[config.mk]
export PLATFORM = asap7
export DESIGN_NAME = bit_source_arbiter
export DESIGN_NICKNAME = d
export VERILOG_FILES = /design/src/rtl/bit_source_pkg.sv /design/src/rtl/bit_source_fifo.sv /design/src/rtl/bit_source_arbiter.sv
export SDC_FILE = /design/constraint.sdc
export NUM_CORES = 2
export LEC_CHECK = 0
export BUFFER_PORTS_ARGS = -buffer_cell BUFx2_ASAP7_75t_R
export CORE_ASPECT_RATIO = 2
export CORE_MARGIN = 1
export CORE_UTILIZATION = 55
export CORNER = TC
export CTS_BUF_LIST = BUFx16f_ASAP7_75t_R
export CTS_CLUSTER_DIAMETER = 15
export DETAILED_ROUTE_END_ITERATION = 10
export MAX_ROUTING_LAYER = M5
export PLACE_DENSITY = 0.79
export SYNTH_ARGS = -nofsm -noshare
export SYNTH_HDL_FRONTEND = slang
export SYNTH_SLANG_ARGS = --single-unit
[constraint.sdc]
# times in ps, capacitances in fF
create_clock -name clock -period 750 [get_ports clock]
set_input_delay 75 -clock clock [delete_from_list [all_inputs] [get_ports clock]]
set_output_delay 75 -clock clock [all_outputs]
set_load 2 [all_outputs]
[src/rtl/bit_source_pkg.sv]
// bit_source_pkg
// Shared types and helpers for the bit-source arbiter.
//   src_entry_t  : layout of one buffered fragment at the default widths
//   arb_state_t  : priority-mode lock state
//   ARB_ORDERED / ARB_PRIORITY : values of the ARB_MODE parameter
//   clamp_size() : limits a producer's size_of_bit to the fragment width
package bit_source_pkg;

   localparam int DEFAULT_VAL_W  = 64;
   localparam int DEFAULT_SIZE_W = 7;

   localparam int ARB_ORDERED  = 0;
   localparam int ARB_PRIORITY = 1;

   // FIFO words are stored as a flat vector in this same {flush, size, val}
   // order, so that non-default widths work without a new typedef.
   typedef struct packed {
      logic                      flush;
      logic [DEFAULT_SIZE_W-1:0] size;
      logic [DEFAULT_VAL_W-1:0]  val;
   } src_entry_t;

   typedef enum logic {
      ARB_IDLE   = 1'b0,
      ARB_LOCKED = 1'b1
   } arb_state_t;

   function automatic logic [63:0] clamp_size(input logic [63:0] size,
                                              input logic [63:0] limit);
      return (size > limit) ? limit : size;
   endfunction

endpackage

[src/rtl/bit_source_fifo.sv]
// bit_source_fifo
// Single-clock FIFO holding the fragments of one producer.
//   clock, reset : rising-edge clock, asynchronous active-high reset
//   push, wr_data: write request and word
//   pop, rd_data : read request and head word (head is valid while !empty)
//   full, empty  : occupancy flags
// A push while full is accepted only when a pop frees a slot in the same cycle.
module bit_source_fifo #(
   parameter int WIDTH = 72,
   parameter int DEPTH = 4
) (
   input  logic             clock,
   input  logic             reset,
   input  logic             push,
   input  logic [WIDTH-1:0] wr_data,
   input  logic             pop,
   output logic [WIDTH-1:0] rd_data,
   output logic             full,
   output logic             empty
);
   localparam int AW    = $clog2(DEPTH);
   localparam int CNT_W = AW + 1;

   logic [WIDTH-1:0] mem [DEPTH];
   logic [AW-1:0]    wr_ptr_reg;
   logic [AW-1:0]    rd_ptr_reg;
   logic [CNT_W-1:0] count_reg;
   logic             do_push;
   logic             do_pop;

   assign full    = (count_reg == CNT_W'(DEPTH));
   assign empty   = (count_reg == '0);
   assign do_pop  = pop && !empty;
   assign do_push = push && (!full || do_pop);
   assign rd_data = mem[rd_ptr_reg];

   always_ff @(posedge clock) begin
      if (do_push) begin
         mem[wr_ptr_reg] <= wr_data;
      end
   end

   // DEPTH is a power of two, so the pointers wrap naturally.
   always_ff @(posedge clock or posedge reset) begin
      if (reset) begin
         wr_ptr_reg <= '0;
         rd_ptr_reg <= '0;
         count_reg  <= '0;
      end else begin
         if (do_push) begin
            wr_ptr_reg <= wr_ptr_reg + AW'(1);
         end
         if (do_pop) begin
            rd_ptr_reg <= rd_ptr_reg + AW'(1);
         end
         case ({do_push, do_pop})
            2'b10:   count_reg <= count_reg + CNT_W'(1);
            2'b01:   count_reg <= count_reg - CNT_W'(1);
            default: count_reg <= count_reg;
         endcase
      end
   end

endmodule

[src/rtl/bit_source_arbiter.sv]
// bit_source_arbiter
// Buffers NUM_SRC bitstream producers in private FIFOs and drains them into one
// registered fragment stream for set_bit.
//   clock, reset        : rising-edge clock, asynchronous active-high reset
//   seq_restart         : new frame; resets pointer/lock and bit_count
//   src_enable/flush    : per-channel fragment valid / end-of-run marker
//   src_val, src_size_of_bit : packed per-channel fragment and size
//   out_ready           : sink accepts a fragment this cycle
//   out_*               : registered fragment, all-zero when nothing is popped
//   out_channel         : channel of the most recent popped fragment
//   src_full            : per-channel FIFO full
//   overflow, size_err  : sticky per-channel error flags
//   bit_count           : bits emitted since reset/seq_restart (wraps)
module bit_source_arbiter
   import bit_source_pkg::*;
#(
   parameter int NUM_SRC    = 8,
   parameter int VAL_W      = 64,
   parameter int SIZE_W     = 7,
   parameter int FIFO_DEPTH = 4,
   parameter int ARB_MODE   = 0
) (
   input  logic                       clock,
   input  logic                       reset,
   input  logic                       seq_restart,
   input  logic [NUM_SRC-1:0]         src_enable,
   input  logic [NUM_SRC-1:0]         src_flush,
   input  logic [NUM_SRC*VAL_W-1:0]   src_val,
   input  logic [NUM_SRC*64-1:0]      src_size_of_bit,
   input  logic                       out_ready,
   output logic                       out_enable,
   output logic [63:0]                out_val,
   output logic [63:0]                out_size_of_bit,
   output logic                       out_flush,
   output logic [$clog2(NUM_SRC)-1:0] out_channel,
   output logic [NUM_SRC-1:0]         src_full,
   output logic [NUM_SRC-1:0]         overflow,
   output logic [NUM_SRC-1:0]         size_err,
   output logic [31:0]                bit_count
);
   localparam int CH_W    = $clog2(NUM_SRC);
   localparam int ENTRY_W = 1 + SIZE_W + VAL_W;

   logic [NUM_SRC-1:0] push;
   logic [NUM_SRC-1:0] pop;
   logic [NUM_SRC-1:0] full;
   logic [NUM_SRC-1:0] empty;
   logic [NUM_SRC-1:0] ovf_set;
   logic [NUM_SRC-1:0] size_set;
   logic [ENTRY_W-1:0] wr_data [NUM_SRC];
   logic [ENTRY_W-1:0] rd_data [NUM_SRC];

   logic [CH_W-1:0]    ptr_reg;
   logic [CH_W-1:0]    lock_ch_reg;
   arb_state_t         state_reg;

   logic [CH_W-1:0]    sel;
   logic               sel_valid;
   logic               pop_any;
   logic [ENTRY_W-1:0] sel_entry;
   logic               sel_flush;
   logic [SIZE_W-1:0]  sel_size;
   logic [VAL_W-1:0]   sel_val;

   for (genvar gi = 0; gi < NUM_SRC; gi++) begin : g_ch
      assign push[gi]     = src_enable[gi] | src_flush[gi];
      assign size_set[gi] = src_enable[gi] &&
                            (src_size_of_bit[gi*64 +: 64] > 64'(VAL_W));
      // A flush-only push carries no payload: size and val are forced to zero.
      assign wr_data[gi]  = {src_flush[gi],
                             src_enable[gi] ? SIZE_W'(clamp_size(src_size_of_bit[gi*64 +: 64],
                                                                 64'(VAL_W)))
                                            : SIZE_W'(0),
                             src_enable[gi] ? src_val[gi*VAL_W +: VAL_W] : VAL_W'(0)};
      assign pop[gi]      = pop_any && (sel == CH_W'(gi));
      // The FIFO itself absorbs a push-on-full when the same cycle pops it.
      assign ovf_set[gi]  = push[gi] && full[gi] && !pop[gi];

      bit_source_fifo #(
         .WIDTH (ENTRY_W),
         .DEPTH (FIFO_DEPTH)
      ) u_fifo (
         .clock   (clock),
         .reset   (reset),
         .push    (push[gi]),
         .wr_data (wr_data[gi]),
         .pop     (pop[gi]),
         .rd_data (rd_data[gi]),
         .full    (full[gi]),
         .empty   (empty[gi])
      );
   end

   assign src_full = full;

   // Channel selection: ordered mode follows the pointer; priority mode takes
   // the locked channel, or else the lowest-index non-empty one.
   always_comb begin
      sel       = '0;
      sel_valid = 1'b0;
      if (ARB_MODE == ARB_ORDERED) begin
         sel       = ptr_reg;
         sel_valid = 1'b1;
      end else if (state_reg == ARB_LOCKED) begin
         sel       = lock_ch_reg;
         sel_valid = 1'b1;
      end else begin
         for (int i = NUM_SRC - 1; i >= 0; i--) begin
            if (!empty[i]) begin
               sel       = CH_W'(i);
               sel_valid = 1'b1;
            end
         end
      end
   end

   assign pop_any   = out_ready && sel_valid && !empty[sel];
   assign sel_entry = rd_data[sel];
   assign sel_flush = sel_entry[ENTRY_W-1];
   assign sel_size  = sel_entry[VAL_W +: SIZE_W];
   assign sel_val   = sel_entry[VAL_W-1:0];

   always_ff @(posedge clock or posedge reset) begin
      if (reset) begin
         out_enable      <= 1'b0;
         out_flush       <= 1'b0;
         out_val         <= '0;
         out_size_of_bit <= '0;
         out_channel     <= '0;
         overflow        <= '0;
         size_err        <= '0;
         bit_count       <= '0;
         ptr_reg         <= '0;
         lock_ch_reg     <= '0;
         state_reg       <= ARB_IDLE;
      end else begin
         // Idle cycles present all-zero fragments so the stream stays OR-mergeable.
         out_enable      <= pop_any && (sel_size != '0);
         out_flush       <= pop_any && sel_flush;
         out_val         <= pop_any ? 64'(sel_val) : 64'(0);
         out_size_of_bit <= pop_any ? 64'(sel_size) : 64'(0);
         if (pop_any) begin
            out_channel <= sel;
         end
         overflow <= overflow | ovf_set;
         size_err <= size_err | size_set;

         // Restart overrides the arbitration update and the count of a
         // coincident pop; the popped fragment itself still goes out.
         if (seq_restart) begin
            ptr_reg   <= '0;
            state_reg <= ARB_IDLE;
            bit_count <= '0;
         end else if (pop_any) begin
            bit_count <= bit_count + 32'(sel_size);
            if (ARB_MODE == ARB_ORDERED) begin
               if (sel_flush) begin
                  ptr_reg <= (ptr_reg == CH_W'(NUM_SRC - 1)) ? '0 : ptr_reg + CH_W'(1);
               end
            end else begin
               case (state_reg)
                  ARB_IDLE: begin
                     if (!sel_flush) begin
                        state_reg   <= ARB_LOCKED;
                        lock_ch_reg <= sel;
                     end
                  end
                  ARB_LOCKED: begin
                     if (sel_flush) begin
                        state_reg <= ARB_IDLE;
                     end
                  end
                  default: state_reg <= ARB_IDLE;
               endcase
            end
         end
      end
   end

endmodule

==> flow_metrics.tcl <==
set metrics [dict create \
    drive_gt1_share_pct 35.0 \
    cp.required_ps 848 \
    stdcell_area_um2 1880 \
    gp_congestion 0.746 \
    root_buffer "BUFx16f" \
    path_class "reg -> reg" \
    grt_first_pass_wirelength_um 69700 \
    insertion_delay_ps 121 \
    row_count 290 \
    maxCapViolations 0 \
    final_common_cell "AO21x1" \
    port_buffers 1175 \
    syn_to_final_growth_pct 10.8 \
    dp_cells 13992 \
    clock.fmax_mhz 1490 \
    vias_per_cell 8.10 \
    p_clk_share_pct 13.8 \
    fp.dieH_um 80.5 \
    overflow 0 \
    synth-seq-cells 2487 \
    critPathBufInv 2 \
    top_regs "g_ch.u_fifo.mem: 2304 flops, out_val: 64 flops, bit_count: 32 flops" \
    die-area_um2 3320 \
    pwr-share-seq_pct 42.9 \
    layout_common_cells "AO21x1, NOR2x1, DFFHQNx1" \
    dpl_cell_area_um2 1750 \
    dr_total_vias 123839 \
    p_sw_share_pct 36.1 \
    wl_per_cell_um 3.21 \
    status "finished with violations" \
    nets 15521 \
    start_kind "flip-flop" \
    dp_hpwl_um 34700 \
    power_uw 18300 \
    h-tree-depth 3 \
    core_um2 3070 \
    slowest_stage "DFFASRHQNx1" \
    largest-register "g_ch.u_fifo.mem" \
    internal_power_uw 11700 \
    path_cells "OR2x2 > OA222x2 > OA211x2 > OR3x1 > AOI21x1 > AND3x1 > BUFx10 > BUFx24 > NOR2x1 > AO21x1" \
    tritoncts "done" \
    synth.cell_area_um2 1700 \
    ir_worst_vdd_v 0.00515 \
    drt_iter0_markers 2863 \
    grt_usage_pct 22.3 \
    grt_max_degree 145 \
    ys_seq_area_share_pct 43.7 \
    drv_slew 101 \
    fp.dieW_um 41.3 \
    synth_top_area_share_pct 39.6 \
    syn_inst 12773 \
    cts.sinks 2487 \
    critPathCaptureType "flip-flop" \
    tns_ps 0 \
    io-pin-count 1233 \
    arrival_ps 766 \
    finish.utilization_pct 61.2 \
    rsz0062_at_grt "no" \
    wl_um 49100 \
    final-hold-violation-count 0 \
    syn_avg_cell_area_um2 0.133 \
    setup-violations-final 0 \
    dr.pass1.iters 5 \
    cts_resized 0 \
    drtAntennaViolNets 0 \
    diodes 0 \
    path_clk_slew_ps 21 \
    p_leak_uw 1.62 \
    clk_path_buf_depth 3 \
    violations "slew limit" \
    start_util_pct 55.2 \
    fin_crit_sh_pct 89.2 \
    critPathMaxStageDelay_ps 104 \
    numCtsBuffers 111 \
    slew_headroom_pct -20.5 \
    largest_reg_flops 2304 \
    cp_top_family "simple AND/OR/NAND/NOR gates" \
    holdCritPathClass "in -> reg" \
    synth_cell_types 52 \
    netlist_top_cells_area "DFFHQNx1, AO21x1, NOR2x1" \
    power_frac_comb_pct 43.3 \
    period_minus_slack_ps 669 \
    synth_top_area_cell "DFFHQNx1" \
    worst_pin_slew_ps 386 \
    ys_warn_count 1 \
    power.switching_uw 6600 \
    grt_pass1_vias 110429 \
    skew_ps 23.6 \
    stdcell_count 15296 \
    cts_setup_buffers 0 \
    drc_errors 0 \
    crit_fanout 76 \
    power_density_nw_per_um2 9730 \
]
[path summary, 6_finish.rpt]
path,from,endpoint,slack [ps],cells past startpoint
setup / recovery,ptr_reg[0]$_DFFE_PP0P_,g_ch[2].u_fifo.mem[2][23]$_DFFE_PP_,81,10
hold / removal,src_val[497],g_ch[7].u_fifo.mem[0][49]$_DFFE_PP_,20,4
setup reg to reg,ptr_reg[0]$_DFFE_PP0P_,g_ch[2].u_fifo.mem[2][23]$_DFFE_PP_,81,10
hold reg to reg,size_err[5]$_DFF_PP0_,size_err[5]$_DFF_PP0_,60,1
max in group asynchronous,reset,size_err[3]$_DFF_PP0_,558,7
min in group asynchronous,reset,overflow[0]$_DFF_PP0_,45,6
[cell families (layout without fill, tap and decap cells)]
family / after synthesis / in the layout / share of synthesized area, %
DFF: 2487 / 2487 / 43.7
other: 2 / 240 / 0.00516
buffers and inverters: 1398 / 2957 / 5.65
AOI/OAI and AO/OA: 4191 / 4191 / 25.6
adders and majority gates: 5 / 5 / 0.0430
and+or+nand+nor: 4605 / 4605 / 24.1
xor gates and xnor gates: 85 / 85 / 0.811
[layout make-up]
cell class,count,area [um2]
clock buffers,122,39.1
clock inverters,85,6.43
fillers,15169,1190
inverters,291,13.3
multi-input cells,8886,858
flip-flops and latches,2487,741
well taps,726,21.2
tie cells,240,10.5
repair buffers,2459,189
[per-layer routing]
| metal | up-vias | global-route usage (%) | wire length, um |
|---|---|---|---|
| M2 | 67461 | 34.6 | 14800 |
| M7 | - | - | 0 |
| M3 | 8878 | 36.9 | 24800 |
| M5 | 0 | 7.64 | 3610 |
| M6 | 0 | - | 0 |
| M4 | 1053 | 4.15 | 5900 |
| M1 | 46447 | - | - |
[synth_stat cells, drive strengths merged]
cell and number:
AO21 2925, NOR2 2339, DFFHQN 2304, AND2 1113
BUF 1107, OA211 604, OR2 521, AOI211 478
INV 291, DFFASRHQN 183, OR4 181, NAND2 151
AND3 149, OR5 100, XNOR2 75, OA21 68
AO22 41, OR3 32, OAI21 14, AO211 13
OAI22 13, AND4 10, XOR2 10, AO33 9
OA22 8, AOI21 7, AND5 5, MAJ 4
NAND3 3, AO221 2, AO31 2, AOI22 2
OA222 2, AO222 1, AOI221 1, FA 1
NOR3 1, OA221 1, TIEHI 1, TIELO 1
[what timing repair did]
item | 4_1_cts | 5_1_grt
hold buffers | 1095 | 0
endpoints found under the hold margin | 2301 | 0
endpoints found under the setup margin | 0 | 0
[power by group through the flow]
stage	logic, uW	registers [uW]	clock network (uW)
6_report	7920	7840	2530
5_1_grt	8230	7910	2610
4_1_cts	7870	7840	2510
3_5_place_dp	7730	7990	0
3_3_place_gp	7670	7970	0
2_1_floorplan	6680	7870	0
[tightest hold or removal path, delay by kind of cell]
| family | cells | cell delay, ps |
|---|---|---|
| compound gates | 1 | 20 |
| buf+inv | 2 | 32 |
| simple gates | 1 | 21 |
[through the flow]
stage | setup WS, ps | hold slack [ps]
after detailed placement | 104 | 57.2
after global placement | 113 | 55.5
after CTS | 94.1 | 0.0317
after global routing | 71.5 | 7.80
final | 81.1 | 20.3
after floorplan | 175 | 53.6
Note: power is estimated with default switching activity, not from simulation.
